This run uses the IHP SG13G2 PDK with a modified .lib file. The gates' delay, capacitance and power values were changed, so the results differ from those of the original IHP SG13G2. The other PDK files (.lef, .gds, wire RC) are unchanged.

$ cat config.mk
export PLATFORM = ihp-sg13g2
export DESIGN_NAME = mc_control_unit_hs
export DESIGN_NICKNAME = d
export VERILOG_FILES = /design/src/rtl/mc_control_unit_hs.sv
export SDC_FILE = /design/constraint.sdc
export NUM_CORES = 1
export LEC_CHECK = 0
export BUFFER_PORTS_ARGS = -buffer_cell sg13g2_buf_2
export CORE_MARGIN = 22
export CORE_UTILIZATION = 40
export CTS_CLUSTER_DIAMETER = 200
export CTS_CLUSTER_SIZE = 8
export DETAILED_ROUTE_END_ITERATION = 8
export LIB_FILES = /design/modified/sg13g2_stdcell_typ_1p20V_25C.lib
export MAX_ROUTING_LAYER = Metal4
export SLEW_MARGIN = 30
export SYNTH_ARGS = -nofsm -noshare
export SYNTH_HDL_FRONTEND = slang
export SYNTH_SLANG_ARGS = --single-unit
export TNS_END_PERCENT = 50
$ cat constraint.sdc
create_clock -name clk -period 3.17 [get_ports clk]
set_input_delay 0.317 -clock clk [delete_from_list [all_inputs] [get_ports clk]]
set_output_delay 0.317 -clock clk [all_outputs]
set_load 0.05 [all_outputs]
$ cat src/rtl/mc_control_unit_hs.sv
// mc_control_unit_hs: multi-cycle RV32I control FSM with imem/dmem
// request/ready handshakes, optional M-extension wait state and trap.
// Ports:
//   clk, reset            clock, synchronous active-high reset
//   instrCode             instruction register contents
//   imem_ready/dmem_ready memory accept/complete
//   md_done               multiply/divide result valid
//   imem_req/dmem_req     memory requests, held until ready
//   irWe                  instruction register load strobe
//   md_start              one-cycle MD start pulse
//   regFileWe, aluSrcMuxSel, dataWe, branch, jal, jalr, PCEn
//   aluControl            ALU operation
//   RFWDSrcMuxSel         write-back source select
//   trap, trap_cause      halted flag and cause (01 illegal, 10 bus)
//   instret               retired-instruction counter
module mc_control_unit_hs #(
    parameter int M_EXT       = 1,
    parameter int MEM_TIMEOUT = 255,
    parameter int INSTRET_W   = 32
) (
    input  logic                 clk,
    input  logic                 reset,
    input  logic [31:0]          instrCode,
    input  logic                 imem_ready,
    input  logic                 dmem_ready,
    input  logic                 md_done,
    output logic                 imem_req,
    output logic                 dmem_req,
    output logic                 irWe,
    output logic                 md_start,
    output logic                 regFileWe,
    output logic                 aluSrcMuxSel,
    output logic                 dataWe,
    output logic                 branch,
    output logic                 jal,
    output logic                 jalr,
    output logic                 PCEn,
    output logic [3:0]           aluControl,
    output logic [2:0]           RFWDSrcMuxSel,
    output logic                 trap,
    output logic [1:0]           trap_cause,
    output logic [INSTRET_W-1:0] instret
);

    localparam int TW = (MEM_TIMEOUT > 0) ? $clog2(MEM_TIMEOUT + 1) : 1;
    localparam logic [TW-1:0] TMAX = TW'(MEM_TIMEOUT);

    localparam logic [6:0] OP_R  = 7'b0110011;
    localparam logic [6:0] OP_I  = 7'b0010011;
    localparam logic [6:0] OP_L  = 7'b0000011;
    localparam logic [6:0] OP_S  = 7'b0100011;
    localparam logic [6:0] OP_B  = 7'b1100011;
    localparam logic [6:0] OP_LU = 7'b0110111;
    localparam logic [6:0] OP_AU = 7'b0010111;
    localparam logic [6:0] OP_J  = 7'b1101111;
    localparam logic [6:0] OP_JL = 7'b1100111;

    typedef enum logic [3:0] {
        FETCH, DECODE, R_EXE, MD_EXE, I_EXE, B_EXE, LU_EXE, AU_EXE,
        J_EXE, JL_EXE, S_EXE, S_MEM, L_EXE, L_MEM, L_WB, TRAP
    } state_t;

    state_t        state, next;
    logic [TW-1:0] tcnt;
    logic [1:0]    cause_q, cause_d;
    logic          md_busy;
    logic          waiting;
    logic          timeout;

    logic [6:0] opcode;
    logic [2:0] funct3;
    logic [6:0] funct7;
    logic [3:0] alu_def;
    logic       unused_bits;

    assign opcode      = instrCode[6:0];
    assign funct3      = instrCode[14:12];
    assign funct7      = instrCode[31:25];
    assign alu_def     = {instrCode[30], funct3};
    assign unused_bits = ^{instrCode[24:15], instrCode[11:7]};

    // A memory wait cycle: a handshake state whose ready is still low.
    always_comb begin
        waiting = 1'b0;
        if (state == FETCH)
            waiting = !imem_ready;
        else if (state == S_MEM || state == L_MEM)
            waiting = !dmem_ready;
    end

    assign timeout = (MEM_TIMEOUT != 0) && (tcnt == TMAX);

    always_ff @(posedge clk) begin
        if (reset) begin
            state   <= FETCH;
            tcnt    <= '0;
            cause_q <= 2'b00;
            md_busy <= 1'b0;
            instret <= '0;
        end else begin
            state <= next;
            if (next != state)
                tcnt <= '0;
            else if (waiting && MEM_TIMEOUT != 0)
                tcnt <= tcnt + 1'b1;
            if (next == TRAP && state != TRAP)
                cause_q <= cause_d;
            // Marks MD_EXE cycles after the first so md_start stays a pulse.
            md_busy <= (state == MD_EXE) && !md_done;
            if (PCEn)
                instret <= instret + 1'b1;
        end
    end

    always_comb begin
        next          = state;
        cause_d       = 2'b00;
        imem_req      = 1'b0;
        dmem_req      = 1'b0;
        irWe          = 1'b0;
        md_start      = 1'b0;
        regFileWe     = 1'b0;
        aluSrcMuxSel  = 1'b0;
        dataWe        = 1'b0;
        branch        = 1'b0;
        jal           = 1'b0;
        jalr          = 1'b0;
        PCEn          = 1'b0;
        aluControl    = 4'b0000;
        RFWDSrcMuxSel = 3'b000;
        trap          = 1'b0;

        unique case (state)
            FETCH: begin
                imem_req = 1'b1;
                if (imem_ready) begin
                    irWe = 1'b1;
                    next = DECODE;
                end else if (timeout) begin
                    next    = TRAP;
                    cause_d = 2'b10;
                end
            end
            DECODE: begin
                cause_d = 2'b01;
                unique case (opcode)
                    OP_R: begin
                        if (funct7 == 7'b0000001)
                            next = (M_EXT != 0) ? MD_EXE : TRAP;
                        else
                            next = R_EXE;
                    end
                    OP_I:    next = I_EXE;
                    OP_L:    next = L_EXE;
                    OP_S:    next = S_EXE;
                    OP_B:    next = B_EXE;
                    OP_LU:   next = LU_EXE;
                    OP_AU:   next = AU_EXE;
                    OP_J:    next = J_EXE;
                    OP_JL:   next = JL_EXE;
                    default: next = TRAP;
                endcase
            end
            R_EXE: begin
                regFileWe  = 1'b1;
                aluControl = alu_def;
                PCEn       = 1'b1;
                next       = FETCH;
            end
            I_EXE: begin
                regFileWe    = 1'b1;
                aluSrcMuxSel = 1'b1;
                // Only SRAI needs bit 30; otherwise it is immediate data.
                aluControl   = (funct3 == 3'b101) ? alu_def : {1'b0, funct3};
                PCEn         = 1'b1;
                next         = FETCH;
            end
            B_EXE: begin
                branch     = 1'b1;
                aluControl = alu_def;
                PCEn       = 1'b1;
                next       = FETCH;
            end
            LU_EXE: begin
                regFileWe     = 1'b1;
                RFWDSrcMuxSel = 3'b010;
                aluControl    = alu_def;
                PCEn          = 1'b1;
                next          = FETCH;
            end
            AU_EXE: begin
                regFileWe     = 1'b1;
                RFWDSrcMuxSel = 3'b011;
                aluControl    = alu_def;
                PCEn          = 1'b1;
                next          = FETCH;
            end
            J_EXE: begin
                regFileWe     = 1'b1;
                RFWDSrcMuxSel = 3'b100;
                jal           = 1'b1;
                aluControl    = alu_def;
                PCEn          = 1'b1;
                next          = FETCH;
            end
            JL_EXE: begin
                regFileWe     = 1'b1;
                RFWDSrcMuxSel = 3'b100;
                jal           = 1'b1;
                jalr          = 1'b1;
                PCEn          = 1'b1;
                next          = FETCH;
            end
            MD_EXE: begin
                md_start      = !md_busy;
                aluControl    = alu_def;
                RFWDSrcMuxSel = 3'b101;
                if (md_done) begin
                    regFileWe = 1'b1;
                    PCEn      = 1'b1;
                    next      = FETCH;
                end
            end
            S_EXE: begin
                aluSrcMuxSel = 1'b1;
                next         = S_MEM;
            end
            S_MEM: begin
                aluSrcMuxSel = 1'b1;
                dmem_req     = 1'b1;
                dataWe       = 1'b1;
                aluControl   = alu_def;
                if (dmem_ready) begin
                    PCEn = 1'b1;
                    next = FETCH;
                end else if (timeout) begin
                    next    = TRAP;
                    cause_d = 2'b10;
                end
            end
            L_EXE: begin
                aluSrcMuxSel  = 1'b1;
                RFWDSrcMuxSel = 3'b001;
                next          = L_MEM;
            end
            L_MEM: begin
                aluSrcMuxSel  = 1'b1;
                RFWDSrcMuxSel = 3'b001;
                dmem_req      = 1'b1;
                aluControl    = alu_def;
                if (dmem_ready) begin
                    next = L_WB;
                end else if (timeout) begin
                    next    = TRAP;
                    cause_d = 2'b10;
                end
            end
            L_WB: begin
                regFileWe     = 1'b1;
                RFWDSrcMuxSel = 3'b001;
                aluControl    = alu_def;
                PCEn          = 1'b1;
                next          = FETCH;
            end
            TRAP: begin
                trap = 1'b1;
            end
            default: next = FETCH;
        endcase
    end

    assign trap_cause = cause_q;

endmodule
$ cat ihp-sg13g2_excerpts/config.mk
# Excerpt of ihp-sg13g2/config.mk
# The design's config.mk overrides what is set with ?=.
export DONT_USE_CELLS += \
sg13g2_lgcp_1 \
sg13g2_sighold \
sg13g2_slgcp_1 \
sg13g2_dfrbp_2
export IO_PLACER_V ?= Metal2
export IO_PLACER_H ?= Metal3
export CORE_MARGIN ?= 17.5
export PLACE_DENSITY ?= 0.65
export MIN_ROUTING_LAYER    ?= Metal2
export MAX_ROUTING_LAYER    ?= Metal5
$ cat ihp-sg13g2_excerpts/tech.lef
# Excerpt of ihp-sg13g2/lef/sg13g2_tech.lef
LAYER Metal1
  TYPE ROUTING ;
  DIRECTION HORIZONTAL ;
  PITCH 0.42 ;
  WIDTH 0.16 ;
END Metal1
LAYER Metal2
  TYPE ROUTING ;
  DIRECTION VERTICAL ;
  PITCH 0.48 ;
  WIDTH 0.20 ;
END Metal2
LAYER Metal3
  TYPE ROUTING ;
  DIRECTION HORIZONTAL ;
  PITCH 0.42 ;
  WIDTH 0.20 ;
END Metal3
LAYER Metal4
  TYPE ROUTING ;
  DIRECTION VERTICAL ;
  PITCH 0.48 ;
  WIDTH 0.20 ;
END Metal4
LAYER Metal5
  TYPE ROUTING ;
  DIRECTION HORIZONTAL ;
  PITCH 0.42 ;
  WIDTH 0.20 ;
END Metal5
# Excerpt of ihp-sg13g2/lef/sg13g2_stdcell.lef
SITE CoreSite
  CLASS CORE ;
  SIZE 0.48 BY 3.78 ;
END CoreSite
$ cat ihp-sg13g2_excerpts/setRC.tcl
# Excerpt of ihp-sg13g2/setRC.tcl
# Resistance in kohm and capacitance in pF, per um of wire. Final timing uses extracted values instead.
set_layer_rc -layer Metal2 -resistance 2.53519E-03 -capacitance 1.69121E-04
set_layer_rc -layer Metal3 -resistance 1.54329E-03 -capacitance 1.82832E-04
set_layer_rc -layer Metal4 -resistance 6.31424E-04 -capacitance 1.66454E-04
set_layer_rc -layer Metal5 -resistance 6.84051E-04 -capacitance 8.57431E-05
set_wire_rc -signal -resistance 2.07259E-03 -capacitance 1.73072E-04
set_wire_rc -clock -resistance 2.48603E-03 -capacitance 1.44812E-04
$ cat ihp-sg13g2_excerpts/modified/cells.lib
/* modified .lib: these are not the original PDK's values */
/* An excerpt, not the whole library; the values are the modified ones that the flow read. It holds,
   for a selection of cell families, the type with the most total area after synthesis (run 1). Some
   cells of the worst setup path after layout (run 1) are included. Delay tables are given for some
   arcs of that path, cut to the rows and columns near its slews and loads. Of an arc's conditions,
   only those that set its delay on the path are kept. The other tables are samples, cut to their
   first index points. Everything else is left out. */
/* /design/modified/sg13g2_stdcell_typ_1p20V_25C.lib (modified) */
library (sg13g2_stdcell_typ_1p20V_25C) {
  delay_model : table_lookup;
  capacitive_load_unit (1,pf);
  leakage_power_unit : "1pW";
  time_unit : "1ns";
  voltage_unit : "1V";
  nom_voltage : 1.2;
  power_lut_template (POWER_7x7ds1) {
    variable_1 : input_transition_time;
    variable_2 : total_output_net_capacitance;
  }
  lu_table_template (TIMING_DELAY_7x7ds1) {
    variable_1 : input_net_transition;
    variable_2 : total_output_net_capacitance;
  }
  power_lut_template (passive_POWER_7x1ds1) {
    variable_1 : input_transition_time;
  }
  cell (sg13g2_a21oi_1) {
    area : 9.072;
    cell_leakage_power : 96.1607;
    pin (Y) {
      direction : "output";
      function : "!((A1*A2)+B1)";
    }
    pin (A1) {
      direction : "input";
      capacitance : 0.00256183;
      rise_capacitance : 0.00253803;
      fall_capacitance : 0.00258563;
    }
    pin (A2) {
      direction : "input";
      capacitance : 0.00259207;
      rise_capacitance : 0.00263145;
      fall_capacitance : 0.00255269;
    }
    pin (B1) {
      direction : "input";
      capacitance : 0.00244655;
      rise_capacitance : 0.00250648;
      fall_capacitance : 0.00238662;
    }
  }
  cell (sg13g2_a221oi_1) {
    area : 14.5152;
    pin (Y) {
      direction : "output";
      function : "!((A1*A2)+(B1*B2)+C1)";
      timing () {
        related_pin : "B1";
        timing_sense : negative_unate;
        timing_type : combinational;
        when : "(A1 * !A2 * B2 * !C1)";
        cell_rise (TIMING_DELAY_7x7ds1) {
          index_1 ("0.0186, 0.0966, 0.174");
          index_2 ("0.0648, 0.108");
          values ( \
            "0.528756, 0.83276", \
            "0.553502, 0.85776", \
            "0.574834, 0.87952" \
          );
        }
      }
    }
    pin (A1) {
      direction : "input";
      capacitance : 0.00252157;
      rise_capacitance : 0.00250006;
      fall_capacitance : 0.00254307;
    }
    pin (A2) {
      direction : "input";
      capacitance : 0.0025521;
      rise_capacitance : 0.00259315;
      fall_capacitance : 0.00251106;
    }
    pin (B1) {
      direction : "input";
      capacitance : 0.00248585;
      rise_capacitance : 0.00247878;
      fall_capacitance : 0.00249292;
    }
    pin (B2) {
      direction : "input";
      capacitance : 0.0025675;
      rise_capacitance : 0.00262246;
      fall_capacitance : 0.00251255;
    }
    pin (C1) {
      direction : "input";
      capacitance : 0.00242752;
      rise_capacitance : 0.00249336;
      fall_capacitance : 0.00236167;
    }
  }
  cell (sg13g2_and2_1) {
    area : 9.072;
    cell_leakage_power : 99.0792;
    pin (X) {
      direction : "output";
      function : "(A*B)";
      timing () {
        related_pin : "A";
        timing_sense : positive_unate;
        timing_type : combinational;
        cell_rise (TIMING_DELAY_7x7ds1) {
          index_1 ("0.0186, 0.0966, 0.174");
          index_2 ("0.001, 0.0234, 0.039");
          values ( \
            "0.0490601, 0.0999607, 0.132301", \
            "0.0728805, 0.124501, 0.156785", \
            "0.0885121, 0.140744, 0.173196" \
          );
        }
      }
    }
    pin (A) {
      direction : "input";
      capacitance : 0.00315277;
      rise_capacitance : 0.00315502;
      fall_capacitance : 0.00315052;
    }
    pin (B) {
      direction : "input";
      capacitance : 0.00314479;
      rise_capacitance : 0.00321098;
      fall_capacitance : 0.0030786;
    }
  }
  cell (sg13g2_buf_1) {
    area : 7.2576;
    cell_leakage_power : 91.5631;
    pin (X) {
      direction : "output";
      function : "A";
    }
    pin (A) {
      direction : "input";
      capacitance : 0.00215022;
      rise_capacitance : 0.00217809;
      fall_capacitance : 0.00212235;
    }
  }
  cell (sg13g2_buf_2) {
    area : 9.072;
    pin (X) {
      direction : "output";
      function : "A";
      timing () {
        related_pin : "A";
        timing_sense : positive_unate;
        timing_type : combinational;
        cell_fall (TIMING_DELAY_7x7ds1) {
          index_1 ("0.0186, 0.0966");
          index_2 ("0.0468, 0.078, 0.1296");
          values ( \
            "0.0857976, 0.110394, 0.150629", \
            "0.112104, 0.13676, 0.176971" \
          );
        }
      }
    }
    pin (A) {
      direction : "input";
      capacitance : 0.0024883;
      rise_capacitance : 0.00252985;
      fall_capacitance : 0.00244674;
    }
  }
  cell (sg13g2_dfrbpq_1) {
    area : 48.9888;
    cell_leakage_power : 270.573;
    pin (Q) {
      direction : "output";
      function : "IQ";
      timing () {
        related_pin : "CLK";
        timing_sense : non_unate;
        timing_type : rising_edge;
        cell_rise (TIMING_DELAY_7x7ds1) {
          index_1 ("0.0186, 0.0966");
          index_2 ("0.001, 0.0234");
          values ( \
            "0.0937872, 0.132934", \
            "0.11633, 0.155821" \
          );
        }
      }
    }
    pin (CLK) {
      direction : "input";
      capacitance : 0.00307434;
      rise_capacitance : 0.00329598;
      fall_capacitance : 0.00281577;
      internal_power () {
        rise_power (passive_POWER_7x1ds1) {
          index_1 ("0.0186, 0.0966, 0.174");
          values ( \
            "0.0102735, 0.00991427, 0.00993882" \
          );
        }
      }
    }
    pin (D) {
      direction : "input";
      capacitance : 0.00157578;
      rise_capacitance : 0.00156458;
      fall_capacitance : 0.00158699;
    }
    pin (RESET_B) {
      direction : "input";
      capacitance : 0.00564619;
      rise_capacitance : 0.00565721;
      fall_capacitance : 0.005637;
    }
    ff (IQ,IQN) {
      clear : "RESET_B'";
      clocked_on : "CLK";
      next_state : "D";
    }
  }
  cell (sg13g2_inv_1) {
    area : 5.4432;
    cell_leakage_power : 51.6626;
    pin (Y) {
      direction : "output";
      function : "!(A)";
      timing () {
        related_pin : "A";
        timing_sense : negative_unate;
        timing_type : combinational;
        cell_fall (TIMING_DELAY_7x7ds1) {
          index_1 ("0.6408, 1.263, 2.5074");
          index_2 ("0.001, 0.0234, 0.039");
          values ( \
            "0.0577964, 0.194664, 0.248839", \
            "0.074844, 0.267704, 0.345197", \
            "0.0970074, 0.362963, 0.475206" \
          );
        }
      }
    }
    pin (A) {
      direction : "input";
      capacitance : 0.00358431;
      rise_capacitance : 0.003649;
      fall_capacitance : 0.00351964;
    }
  }
  cell (sg13g2_mux2_1) {
    area : 18.144;
    cell_leakage_power : 155.194;
    pin (X) {
      direction : "output";
      function : "(!S*A0)+(S*A1)";
      timing () {
        related_pin : "A0";
        timing_sense : positive_unate;
        timing_type : combinational;
        cell_rise (TIMING_DELAY_7x7ds1) {
          index_1 ("0.0186, 0.0966, 0.174");
          index_2 ("0.001, 0.0234, 0.039");
          values ( \
            "0.0762072, 0.144328, 0.187146", \
            "0.110464, 0.178905, 0.221816", \
            "0.133775, 0.203078, 0.246127" \
          );
        }
      }
    }
    pin (A0) {
      direction : "input";
      capacitance : 0.00291958;
      rise_capacitance : 0.00296416;
      fall_capacitance : 0.00287498;
    }
    pin (A1) {
      direction : "input";
      capacitance : 0.00302884;
      rise_capacitance : 0.00307325;
      fall_capacitance : 0.00298444;
    }
    pin (S) {
      direction : "input";
      capacitance : 0.00530283;
      rise_capacitance : 0.00535142;
      fall_capacitance : 0.00525423;
    }
  }
  cell (sg13g2_nand2_1) {
    area : 7.2576;
    cell_leakage_power : 60.1217;
    pin (Y) {
      direction : "output";
      function : "!(A*B)";
    }
    pin (A) {
      direction : "input";
      capacitance : 0.00323224;
      rise_capacitance : 0.00327896;
      fall_capacitance : 0.00318553;
    }
    pin (B) {
      direction : "input";
      capacitance : 0.00333549;
      rise_capacitance : 0.00346755;
      fall_capacitance : 0.00320342;
    }
  }
  cell (sg13g2_nand2b_2) {
    area : 14.5152;
    pin (Y) {
      direction : "output";
      function : "!(!A_N*B)";
      timing () {
        related_pin : "A_N";
        timing_sense : positive_unate;
        timing_type : combinational;
        cell_rise (TIMING_DELAY_7x7ds1) {
          index_1 ("0.0966, 0.174");
          index_2 ("0.001, 0.0468");
          values ( \
            "0.0890706, 0.146306", \
            "0.111172, 0.169347" \
          );
        }
      }
    }
    pin (A_N) {
      direction : "input";
      capacitance : 0.00246364;
      rise_capacitance : 0.00249994;
      fall_capacitance : 0.00242735;
    }
    pin (B) {
      direction : "input";
      capacitance : 0.00628954;
      rise_capacitance : 0.00639339;
      fall_capacitance : 0.00618569;
    }
  }
  cell (sg13g2_nor2_1) {
    area : 7.2576;
    cell_leakage_power : 63.8511;
    pin (Y) {
      direction : "output";
      function : "!(A+B)";
      timing () {
        related_pin : "A";
        timing_sense : negative_unate;
        timing_type : combinational;
        cell_rise (TIMING_DELAY_7x7ds1) {
          index_1 ("0.0186, 0.0966, 0.174");
          index_2 ("0.001, 0.0234");
          values ( \
            "0.0411089, 0.169459", \
            "0.0642984, 0.199959", \
            "0.0768986, 0.226572" \
          );
        }
      }
      internal_power () {
        related_pin : "B";
        rise_power (POWER_7x7ds1) {
          index_1 ("0.0186, 0.0966, 0.174");
          index_2 ("0.001, 0.0234, 0.039");
          values ( \
            "0.00186792, 0.00221729, 0.00221939", \
            "0.00179816, 0.00200548, 0.00203518", \
            "0.00192702, 0.00198698, 0.00200291" \
          );
        }
      }
    }
    pin (A) {
      direction : "input";
      capacitance : 0.00383126;
      rise_capacitance : 0.00379535;
      fall_capacitance : 0.00386717;
    }
    pin (B) {
      direction : "input";
      capacitance : 0.00367802;
      rise_capacitance : 0.00377089;
      fall_capacitance : 0.00358513;
    }
  }
  cell (sg13g2_o21ai_1) {
    area : 9.072;
    cell_leakage_power : 103.845;
    pin (Y) {
      direction : "output";
      function : "!((A1+A2)*B1)";
      timing () {
        related_pin : "B1";
        timing_sense : negative_unate;
        timing_type : combinational;
        when : "(!A1 * A2)";
        cell_fall (TIMING_DELAY_7x7ds1) {
          index_1 ("0.0186, 0.0966");
          index_2 ("0.001, 0.0234, 0.039");
          values ( \
            "0.0170982, 0.0702358, 0.106224", \
            "0.0287385, 0.0923468, 0.128876" \
          );
        }
      }
    }
    pin (A1) {
      direction : "input";
      capacitance : 0.00411329;
      rise_capacitance : 0.0042263;
      fall_capacitance : 0.00400028;
    }
    pin (A2) {
      direction : "input";
      capacitance : 0.00407553;
      rise_capacitance : 0.0043036;
      fall_capacitance : 0.00384747;
    }
    pin (B1) {
      direction : "input";
      capacitance : 0.00391575;
      rise_capacitance : 0.00402554;
      fall_capacitance : 0.00380596;
    }
  }
  cell (sg13g2_or2_1) {
    area : 9.072;
    cell_leakage_power : 75.8307;
    pin (X) {
      direction : "output";
      function : "(A+B)";
      timing () {
        related_pin : "A";
        timing_sense : positive_unate;
        timing_type : combinational;
        cell_rise (TIMING_DELAY_7x7ds1) {
          index_1 ("0.0186, 0.0966");
          index_2 ("0.001, 0.0234, 0.039");
          values ( \
            "0.028747, 0.0623939, 0.0845447", \
            "0.0477005, 0.0816143, 0.103792" \
          );
        }
      }
    }
    pin (A) {
      direction : "input";
      capacitance : 0.00207375;
      rise_capacitance : 0.00206581;
      fall_capacitance : 0.00208168;
    }
    pin (B) {
      direction : "input";
      capacitance : 0.00192958;
      rise_capacitance : 0.00197313;
      fall_capacitance : 0.00188603;
    }
  }
  cell (sg13g2_tiehi) {
    area : 7.2576;
    cell_leakage_power : 38.9043;
    pin (L_HI) {
      direction : "output";
      function : "1";
    }
  }
  cell (sg13g2_xor2_1) {
    area : 14.5152;
    cell_leakage_power : 206.995;
    pin (X) {
      direction : "output";
      function : "(A^B)";
      timing () {
        related_pin : "A";
        timing_sense : non_unate;
        timing_type : combinational;
        cell_rise (TIMING_DELAY_7x7ds1) {
          index_1 ("0.0186, 0.0966, 0.174");
          index_2 ("0.001, 0.0234");
          values ( \
            "0.0322994, 0.104867", \
            "0.0480368, 0.123072", \
            "0.0576675, 0.138397" \
          );
        }
      }
      internal_power () {
        related_pin : "B";
        rise_power (POWER_7x7ds1) {
          index_1 ("0.0186, 0.0966");
          index_2 ("0.001, 0.0234");
          values ( \
            "0.00504665, 0.00474929", \
            "0.00455174, 0.00451231" \
          );
        }
      }
    }
    pin (A) {
      direction : "input";
      capacitance : 0.00718159;
      rise_capacitance : 0.00726706;
      fall_capacitance : 0.0070961;
    }
    pin (B) {
      direction : "input";
      capacitance : 0.00641951;
      rise_capacitance : 0.00652096;
      fall_capacitance : 0.00631806;
    }
  }
}
# results with the modified .lib
# Word level (Yosys, flattened, before mapping)
# Index checks and enable logic that the tools add are counted.
# classes
add_sub_neg	2
n_eq_ne	30
mux	32
reduce_logical	16
# ops
cell	count
$eq 4x4->1 const B	9
$pmux 4 s9	1
$add 32x1->32 const B	1
$pmux 4 s8	1
$mux 4	6
$eq 7x6->1 const B	3
$eq 7x7->1 const B	3
$eq 4x3->1 const B	4
$mux 1	16
$pmux 3 s5	1
$eq 7x5->1 const B	2
$reduce_or 9->1	1
$add 8x1->8 const B	1
$eq 4x2->1 const B	2
$eq 8x8->1 const B	1
$pmux 4 s2	1
$reduce_or 8->1	1
$eq 7x1->1 const B	1
$eq 7x2->1 const B	1
$reduce_or 7->1	1
$mux 2	3
$pmux 2 s3	1
$reduce_or 2->1	3
$reduce_or 5->1	1
other kinds (11)	15
# totals
reg_bits	47
output_inout_bits	53
elab_cells	85

# Longest topological paths before layout
# Gate-level depths: netlist (run 1).
# depth
ltp_word	6
depth_mapped	9
depth_no_buf	7

# Least setup slack after synthesis (run 1)
# Ideal clock, no wire load.
# synth_timing
path_type	register to output
startpoint	register state[2]
endpoint	output regFileWe
t_arrival_ns	0.934
required_ns	2.853
setup_slack_ns	1.919
stages_incl_launch_ff	6
n_path_buf	3
cell_sequence	dfrbpq_1 buf_2 buf_2 buf_1 nor2_1 nand3b_1
# synth_via
elab_chain_cells	3
# synth_rtl
element	line	text
start, declared	63	state_t state, next;
start signal, assigned	101	state <= next;
$eq 4x4->1 (tied with other cells)	133	unique case (state)
$reduce_or 7->1 (no source line)	n/a	
$pmux 1 s2 *	133	
end, declared	31	output logic regFileWe,
# Mark *: on every way between the ends. The rest lies on a longest branch, timed or not.

# Worst setup path after layout (run 1)
# layout_timing
startpoint	register state[0]
endpoint	output PCEn
# layout_via
elab_chain_cells	3
# layout_rtl
element	line	text
$eq 4x4->1 (tied with other cells)	133	
$reduce_or 8->1 (no source line)	n/a	
$pmux 1 s3 *	133	
end, declared	37	output logic PCEn,
# Marked as above.

# The excerpt's cells in the synthesized netlist (run 1)
# synth_cell_usage
cell	count	total_area_um2
dfrbpq_1	47	2302.5
nor2_1	53	384.7
xor2_1	24	348.4
nand2_1	33	239.5
and2_1	17	154.2
a21oi_1	13	117.9
o21ai_1	10	90.7
a221oi_1	5	72.6
inv_1	11	59.9
buf_1	8	58.1
buf_2	6	54.4
or2_1	6	54.4
mux2_1	2	36.3
nand2b_2	1	14.5
tiehi	1	7.3
other types (22)	110	1277.2
all cells	347	5272.5

# Slew, load and delay along the final worst setup path (run 1)
# With extracted wires. A load is pins plus wire; the timer also models wire resistance, so a delay can differ from the table's value at that load.
# layout_launch
path_type	register to output
launch_clock_arrival_ns	0.1540
# layout_path_arcs
cell	pins	edges	input_wire_delay_ns	input_transition_ns	fanout	load_pF	cell_delay_ns	t_out_ns
dfrbpq_1	CLK->Q	rise->rise	0.0000	0.0314	2	0.0064	0.1069	0.2610
buf_1	A->X	rise->rise	0.0000	0.0219	8	0.0352	0.1045	0.3656
nand2b_2	A_N->Y	rise->rise	0.0006	0.1043	5	0.0254	0.1217	0.4878
o21ai_1	B1->Y	rise->fall	0.0001	0.0563	1	0.0035	0.0291	0.5170
a221oi_1	B1->Y	fall->rise	0.0000	0.0237	8	0.0670	0.5443	1.0613
inv_1	A->Y	rise->fall	0.0030	0.6991	2	0.0091	0.1109	1.1752
buf_2	A->X	fall->fall	0.0001	0.0909	1	0.0542	0.1154	1.2906
# layout_capture
t_arrival_ns	1.2917
required_ns	2.8530
setup_slack_ns	1.5613

# results with the modified .lib
==> results.py, run 1 <==
metrics = {
    "power_and_ir_drop": {
        "clock_power_share_pct": 16.5,
        "peakVddDrop_uv": 3810,
        "intPower_w": 0.00105,
        "p_per_area_nw_per_um2": 238,
        "p_sw_w": 0.000475,
        "finalPower_w": 0.00152,
        "seq_power_share_pct": 52.4,
        "power_frac_comb_pct": 31.1,
        "sw_frac_of_total_pct": 31.2,
        "p_leak_nw": 296,
    },
    "global_route": {
        "antenna_found_initial": 0,
        "grt-ovfl-total": 0,
        "track_usage_pct": 7.74,
        "grt_pass1_wl_um": 16200,
        "grt_pass1_vias": 2626,
        "grt_max_degree": 9,
    },
    "setup_path": {
        "startpoint": "state[0]",
        "crit_arrival_ns": 1.29,
        "reg2reg_slack_ns": 1.68,
        "endpoint_kind": "output pin",
        "crit-reg2reg-launch": "state[0]",
        "startpoint_type": "flop",
        "required_ns": 2.85,
        "critPathKind": "reg2out",
        "cp_max_fo": 8,
    },
    "synth": {
        "yosys-top-cells-area": "dfrbpq_1, nor2_1, xor2_1",
        "ys_seq_elements": 47,
        "yosysTopAreaCell": "dfrbpq_1",
        "synth_compound_area_share_pct": 6.47,
        "synth.distinct_cells": 37,
        "synth_cells": 347,
        "synth.cell_area_um2": 5270,
        "synth_mux_area_share_pct": 0.688,
        "synth_xor_area_share_pct": 10.5,
        "ys_seq_area_share_pct": 43.7,
        "synth.avg_cell_area_um2": 15.2,
        "yosys.area_share.simple_pct": 34.6,
        "ys.flop_type": "dfrbpq_1",
        "synth_comb_area_leader": "simple AND/OR/NAND/NOR gates",
        "synth_top_area_share_pct": 43.7,
        "ys_warn_count": 1,
    },
    "cells_and_area": {
        "final_layout_size_suffix_gt1_share_pct": 20.3,
        "nFillCells": 796,
        "final_cell_mix": "buf_2, nor2_1, dfrbpq_1, tiehi, nand2_1",
        "final_common_cell": "buf_2",
        "nets": 517,
        "antenna_cells": 0,
        "area_growth_pct": 21.3,
    },
    "floorplanning": {
        "taps": 0,
        "die_h_um": 159,
        "initial_core_util_pct": 40.5,
        "die_w_um": 159,
        "coreArea_um2": 13000,
        "dieArea_um2": 25200,
        "ios": 90,
        "num_rows": 30,
    },
    "timing": {
        "skew_ns": 0.00264,
        "min_period_ns": 1.61,
        "fin_crit_sh_pct": 50.7,
        "finalSetupTns_ns": 0,
        "drv_slew": 0,
        "rsz0062_at_grt": "false",
        "setup_violations": 0,
        "max_slew_margin_pct": 72.1,
        "drv_fanout": 0,
        "fmax_mhz": 622,
        "tightest_slew_ns": 0.699,
        "hold_violations": 0,
    },
    "clock_network": {
        "clock_sinks": 47,
        "ctsHoldBuffers": 0,
        "tritoncts": "built",
        "post-cts-setup-buffers": 0,
        "clock_latency_ns": 0.16,
        "clk_path_buf_depth": 2,
        "clock-root-buffer": "buf_4",
        "cts.clk_slew.worst_paths_ns": 0.03,
        "cts.htree.levels": 3,
        "cts_resized": 0,
        "numCtsBuffers": 9,
    },
    "routing": {
        "firstDrtPassIters": 4,
        "ant_nets": 0,
        "route.detailed.drc": 0,
        "drtIter0Drc": 99,
        "routedWlPerCell_um": 21.3,
        "vias_per_cell": 5.25,
        "drt_wl_total_um": 10200,
        "routed-via-count": 2517,
    },
    "outcome": {
        "status": "completed",
    },
    "placed_design": {
        "place_congestion": 0.627,
        "io_buffers": 74,
        "dp_hpwl_um": 8260,
    },
    "worst_hold_path": {
        "min_from": "instret[1]",
        "hp-class": "reg2reg",
    },
    "job": {
        "drv_cap": 0,
    },
}
-- cells in the mapped netlist, types with 3 or more instances --
cell type and instances:
buf_2 6, nor2b_1 15, and3_1 3, a21oi_1 13, nor4_2 4, nand3_1 17, nor2_1 53, buf_1 8
and2_1 17, xor2_1 24, inv_1 11, o21ai_1 10, and4_1 3, nor3_1 11, dfrbpq_1 47, nand2_1 33
nand4_1 11, a221oi_1 5, nand3b_1 5, or2_1 6, nand2b_1 8, a22oi_1 3, xnor2_1 14
-- path summary, 6_finish.rpt --
kind / end / cells after the start
max: PCEn / 6
min: instret[1] / 2
max reg2reg: instret[30] / 8
min reg2reg: instret[1] / 2
-- per-stage QoR --
step	util [%]	setup slack (ns)	hold WS, ns	std cells	instance area (µm²)
after floorplan	-	1.92	0.197	393	5610
after global placement	48.1	1.54	0.196	469	6260
after detailed placement	48.1	1.52	0.199	469	6260
after CTS	49.1	1.54	0.204	479	6390
after global routing	49.1	1.45	0.215	479	6390
final	49.1	1.56	0.205	479	6390
-- area by class of cell --
class | instances | area [µm²] | area share [%]
clock inverters | 1 | 5.44 | 0.0851
tie cells | 47 | 341 | 5.33
repair buffers | 92 | 802 | 12.5
flip-flops and latches | 47 | 2300 | 36.0
inverters | 11 | 59.9 | 0.936
multi-input cells | 272 | 2750 | 43.0
clock buffers | 9 | 131 | 2.04
-- cell families (layout without fill, tap and decap cells) --
logic type / count (synthesis) / after routing
simple gates: 199 / 199
other cells: 1 / 47
flops: 47 / 47
mux: 2 / 2
xor+xnor: 38 / 38
buf+inv: 27 / 113
compound gates: 33 / 33
-- sequential cells by signal, summed over array words and instances (netlist names) --
| name | flops |
|---|---|
| instret | 32 |
| tcnt | 8 |
| state | 4 |
| trap_cause | 2 |
| md_busy | 1 |
-- power by group through the flow --
stage | logic, W | registers (W) | clock network, W
floorplan | 0.000350 | 0.000819 | 0
global placement | 0.000473 | 0.000804 | 0
detailed placement | 0.000476 | 0.000805 | 0
CTS | 0.000478 | 0.000797 | 0.000261
global route | 0.000516 | 0.000799 | 0.000278
finish | 0.000474 | 0.000797 | 0.000251
-- routing by layer --
metal	up-vias	global-route usage (%)	wire [µm]
Metal5	-	-	0
Metal4	0	0.0537	61
Metal1	1415	-	-
Metal2	1083	14.6	5900
Metal3	19	8.37	4240
-- worst max-delay path, cell delays in order, from the launching register on --
cell      delay, ns
dfrbpq_1       0.11
buf_1          0.10
nand2b_2       0.12
o21ai_1        0.03
a221oi_1       0.54
inv_1          0.11
buf_2          0.12
(Power assumes the default switching activity.)
==> run 2, diff against run 1 <==
PLACE_DENSITY = 0.66   (was unset)
clock period = 1.35 ns   (was 3.17 ns; I/O delays follow)
# results with the modified .lib
==> results.py, run 2 (synthesis results as in run 1) <==
metrics = {
    "setup_path": {
        "reg2reg_slack_ns": 0.14,
        "slowest_stage": "nor4_2",
        "cp_max_fo": 6,
        "critPathKind": "reg2reg",
        "reg2reg_to": "instret[26]",
        "crit_family": "simple AND/OR/NAND/NOR gates",
        "r2r_cells": 7,
        "endpoint_kind": "flop",
        "cp-endpoint": "instret[26]",
        "cp_num_buf_inv": 0,
        "cpMostUsedCell": "and4_2",
        "crit_chain": "and4_2 > and4_2 > nand4_1 > nor4_2 > nand3_1 > xor2_1 > nor2_1",
        "startpoint": "instret[14]",
        "cp_num_cells": 7,
        "required_ns": 1.42,
        "critPathMaxStageDelay_ns": 0.24,
        "crit_arrival_ns": 1.29,
        "crit-reg2reg-launch": "instret[14]",
        "startpoint_type": "flop",
    },
    "timing": {
        "drv_fanout": 0,
        "max_slew_margin_pct": 90.7,
        "skew_ns": 0.00291,
        "fmax_mhz": 823,
        "rsz0062_at_grt": "false",
        "finalSetupTns_ns": 0,
        "min_period_ns": 1.21,
        "setup_violations": 0,
        "worst_slack_ns": 0.135,
        "tightest_slew_ns": 0.233,
        "drv_slew": 0,
        "hold_violations": 0,
        "fin_crit_sh_pct": 90.0,
    },
    "cells_and_area": {
        "top_register": "instret",
        "reg_top3": "instret (32), tcnt (8), state (4)",
        "final_common_cell": "buf_2",
        "final_layout_size_suffix_gt1_share_pct": 20.1,
        "antenna_cells": 0,
        "seq_area_um2": 2300,
        "area_growth_pct": 22.5,
        "nets": 526,
        "utilization_pct": 49.7,
        "final_cell_mix": "buf_2, nor2_1, dfrbpq_1, tiehi, nand2_1",
        "multi_input_area_um2": 2750,
        "largest_reg_flops": 32,
        "nFillCells": 819,
    },
    "floorplanning": {
        "coreArea_um2": 13000,
        "num_rows": 30,
        "dieArea_um2": 25200,
        "die_h_um": 159,
        "ios": 90,
        "die_w_um": 159,
        "initial_core_util_pct": 40.5,
        "taps": 0,
    },
    "outcome": {
        "status": "completed",
    },
    "routing": {
        "drtIter0Drc": 135,
        "drt_wl_total_um": 10100,
        "vias_per_cell": 5.25,
        "route.detailed.drc": 0,
        "routed-via-count": 2561,
        "firstDrtPassIters": 4,
        "routedWlPerCell_um": 20.7,
        "ant_nets": 0,
    },
    "power_and_ir_drop": {
        "p_leak_nw": 290,
        "sw_frac_of_total_pct": 30.8,
        "clock_power_share_pct": 16.1,
        "finalPower_w": 0.00358,
        "p_per_area_nw_per_um2": 555,
        "power_frac_comb_pct": 31.1,
        "p_sw_w": 0.00110,
        "seq_power_share_pct": 52.7,
        "peakVddDrop_uv": 5410,
        "intPower_w": 0.00248,
    },
    "clock_network": {
        "clk_path_buf_depth": 2,
        "clock_sinks": 47,
        "cts.clk_slew.worst_paths_ns": 0.03,
        "numCtsBuffers": 9,
        "ctsHoldBuffers": 0,
        "post-cts-setup-buffers": 0,
        "clock-root-buffer": "buf_4",
        "cts_resized": 0,
        "clock_latency_ns": 0.15,
        "cts.htree.levels": 3,
        "tritoncts": "built",
    },
    "placed_design": {
        "io_buffers": 74,
        "place_congestion": 0.631,
        "dp_hpwl_um": 8250,
        "place_ws_ns": 0.134,
    },
    "job": {
        "drv_cap": 0,
    },
    "worst_hold_path": {
        "hp-class": "in2reg",
    },
    "global_route": {
        "grt_max_degree": 9,
        "antenna_found_initial": 0,
        "grt_pass1_wl_um": 16500,
        "track_usage_pct": 7.78,
        "grt_pass1_vias": 2748,
        "grt-ovfl-total": 0,
    },
}
## run 2: changes by cell type in the layout (fill, tap and decap cells not counted)
cell	before	now
buf_1	18	26
buf_2	74	75
## run 2: layer usage
| layer | vias to the layer above | GRT usage (%) | wire length, µm |
|---|---|---|---|
| Metal5 | - | - | 0 |
| Metal4 | 0 | 0 | 152 |
| Metal3 | 36 | 8.81 | 4350 |
| Metal2 | 1086 | 14.2 | 5590 |
| Metal1 | 1439 | - | - |
## run 2: stage by stage
stage | instance area, µm² | instances | hold slack, ns
global placement | 6330 | 478 | 0.197
finish | 6460 | 488 | 0.0844
floorplan | 5610 | 393 | 0.179
CTS | 6460 | 488 | 0.0778
detailed placement | 6330 | 478 | 0.196
global route | 6460 | 488 | 0.0685
## run 2: how the worst min path moves through the flow
stage,startpoint,slack (ns),depth (start not counted),to
floorplan,md_done,0.18,1,md_busy
global placement,instret[31],0.20,2,instret[31]
detailed placement,instret[31],0.20,2,instret[31]
CTS,md_done,0.08,2,md_busy
global route,md_done,0.07,2,md_busy
finish,md_done,0.08,2,md_busy
## run 2: area by class of cell
class                   instances  area share, %
repair buffers                101           13.5
clock inverters                 1         0.0842
clock buffers                   9           2.02
multi-input cells             272           42.6
inverters                      11          0.927
flip-flops and latches         47           35.6
tie cells                      47           5.28
## run 2: power groups by stage
stage                     combinational, W  clock [W]  sequential [W]
after floorplan                   0.000821          0         0.00192
after global placement             0.00112          0         0.00191
after detailed placement           0.00112          0         0.00191
after CTS                          0.00112   0.000609         0.00189
after global routing               0.00122   0.000661         0.00190
final                              0.00112   0.000578         0.00189
## run 2: worst register-to-register path, stage delays in order, from the launching register on
cell,delay [ns]
dfrbpq_1,0.15
and4_2,0.15
and4_2,0.17
nand4_1,0.17
nor4_2,0.24
nand3_1,0.12
xor2_1,0.06
nor2_1,0.07
==> run 3, diff against run 2 <==
SETUP_SLACK_MARGIN = 0.2   (was unset)
# results with the modified .lib
==> results.py, run 3 (synthesis results as in run 1) <==
metrics = {
    "floorplanning": {
        "dieArea_um2": 25200,
        "die_h_um": 159,
        "initial_core_util_pct": 40.5,
        "ios": 90,
        "taps": 0,
        "die_w_um": 159,
        "coreArea_um2": 13000,
        "num_rows": 30,
    },
    "cells_and_area": {
        "nets": 540,
        "largest_reg_flops": 32,
        "final_cell_mix": "buf_2, nor2_1, tiehi",
        "antenna_cells": 0,
        "final_common_cell": "buf_2",
        "area_growth_pct": 26.8,
        "reg_top3": "instret (32), tcnt (8), state (4)",
        "final_layout_size_suffix_gt1_share_pct": 24.2,
        "top_register": "instret",
        "finalInstanceArea_um2": 6680,
    },
    "setup_path": {
        "crit_arrival_ns": 1.17,
        "required_ns": 1.43,
        "startpoint": "state[2]",
        "cpMostUsedCell": "buf_2",
        "crit_chain": "buf_2 > buf_2 > nand2b_1 > a22oi_1 > a21oi_2 > a221oi_1 > nor2b_2 > nand3b_1 > buf_4 > mux2_1",
        "endpoint_kind": "flop",
        "critPathMaxStageDelay_ns": 0.15,
        "critPathKind": "reg2reg",
        "cp-endpoint": "trap_cause[1]",
        "r2r_cells": 10,
        "reg2reg_to": "trap_cause[1]",
        "slowest_stage": "nor2b_2",
        "startpoint_type": "flop",
        "reg2reg_slack_ns": 0.26,
        "cp_max_fo": 7,
        "crit-reg2reg-launch": "state[2]",
    },
    "timing": {
        "min_period_ns": 1.09,
        "tightest_slew_ns": 0.255,
        "rsz0062_at_grt": "true",
        "skew_ns": 0.00505,
        "fmax_mhz": 917,
        "worst_slack_ns": 0.260,
        "drv_slew": 0,
        "setup_violations": 0,
        "drv_fanout": 0,
        "finalSetupTns_ns": 0,
        "hold_violations": 0,
        "fin_crit_sh_pct": 80.8,
        "max_slew_margin_pct": 89.8,
    },
    "routing": {
        "routed-wl-metal4_um": 45,
        "wl_metal3_um": 4310,
        "drtIter0Drc": 115,
        "routed-via-count": 2625,
        "route.detailed.drc": 0,
        "wl_metal2_um": 6090,
        "drt_wl_total_um": 10500,
        "firstDrtPassIters": 4,
        "ant_nets": 0,
        "routedWlPerCell_um": 20.6,
        "vias_per_cell": 5.17,
    },
    "clock_network": {
        "clock-root-buffer": "buf_4",
        "clock_sinks": 47,
        "clock_latency_ns": 0.15,
        "cts.clk_slew.worst_paths_ns": 0.03,
        "clk_path_buf_depth": 2,
        "tritoncts": "built",
        "numCtsBuffers": 9,
        "cts.htree.levels": 3,
    },
    "global_route": {
        "track_usage_pct": 7.72,
        "grt-ovfl-total": 0,
        "grt_max_degree": 9,
        "antenna_found_initial": 0,
        "grt_pass1_vias": 2712,
        "grt_pass1_wl_um": 16400,
    },
    "job": {
        "drv_cap": 0,
    },
    "placed_design": {
        "place_congestion": 0.636,
        "io_buffers": 74,
        "dpl_cell_area_um2": 6360,
        "place_ws_ns": 0.118,
        "dp_hpwl_um": 8490,
    },
    "power_and_ir_drop": {
        "peakVddDrop_uv": 6940,
        "p_per_area_nw_per_um2": 561,
        "p_leak_nw": 282,
    },
    "worst_hold_path": {
        "hp-class": "in2reg",
    },
    "outcome": {
        "status": "completed",
    },
}
-- run 3: timing repair --
action | in CTS | in global routing
resized for setup | 1 | 8
pin swaps | 2 | 7
setup buffers | 4 | 9
hold buffers | 0 | 0
hold endpoints to repair | 0 | 0
setup endpoints to repair | 8 | 22
-- run 3: per-layer routing --
layer	global-route usage [%]	share of wire, %
Metal2	14.4	58
Metal3	8.48	41
Metal4	0	0.43
Metal5	-	0
-- run 3: worst min-delay path by stage --
stage	startpoint	end	slack, ns	cells past startpoint
2_1_floorplan	md_done	md_busy	0.18	1
3_3_place_gp	instret[31]	instret[31]	0.20	2
3_5_place_dp	instret[23]	instret[23]	0.20	2
4_1_cts	md_done	md_busy	0.08	2
5_1_grt	md_done	md_busy	0.07	2
6_report	md_done	md_busy	0.08	2
-- run 3: critical path, delay by kind of cell, from the launching register on --
kind	cells	cell delay (ns)
and+or+nand+nor	3	0.28
AOI/OAI and AO/OA	3	0.25
buffers and inverters	3	0.22
muxes	1	0.15
DFF	1	0.13
-- run 3: where the power goes --
part,total (W),internal (W),switching [W]
Clock,0.000650,0.000331,0.000318
Combinational,0.00120,0.000433,0.000772
Sequential,0.00190,0.00184,0.0000560
Total,0.00375,0.00261,0.00115
-- run 3: through the flow --
stage | utilization, % | instances | total power, W | hold slack [ns]
final | 51.4 | 508 | 0.00375 | 0.0838
after global routing | 51.4 | 508 | 0.00393 | 0.0702
after CTS | 50.5 | 499 | 0.00373 | 0.0775
after detailed placement | 48.9 | 479 | 0.00304 | 0.202
after global placement | 48.9 | 479 | 0.00303 | 0.197
after floorplan | - | 393 | 0.00275 | 0.179
-- run 3: final cells by class --
class,count,area (µm²)
clock buffer,15,174
clock inverter,1,5.44
fill,803,6330
inverter,11,59.9
multi-input combinational,272,2780
sequential,47,2320
tie,47,341
timing repair buffer,115,1000
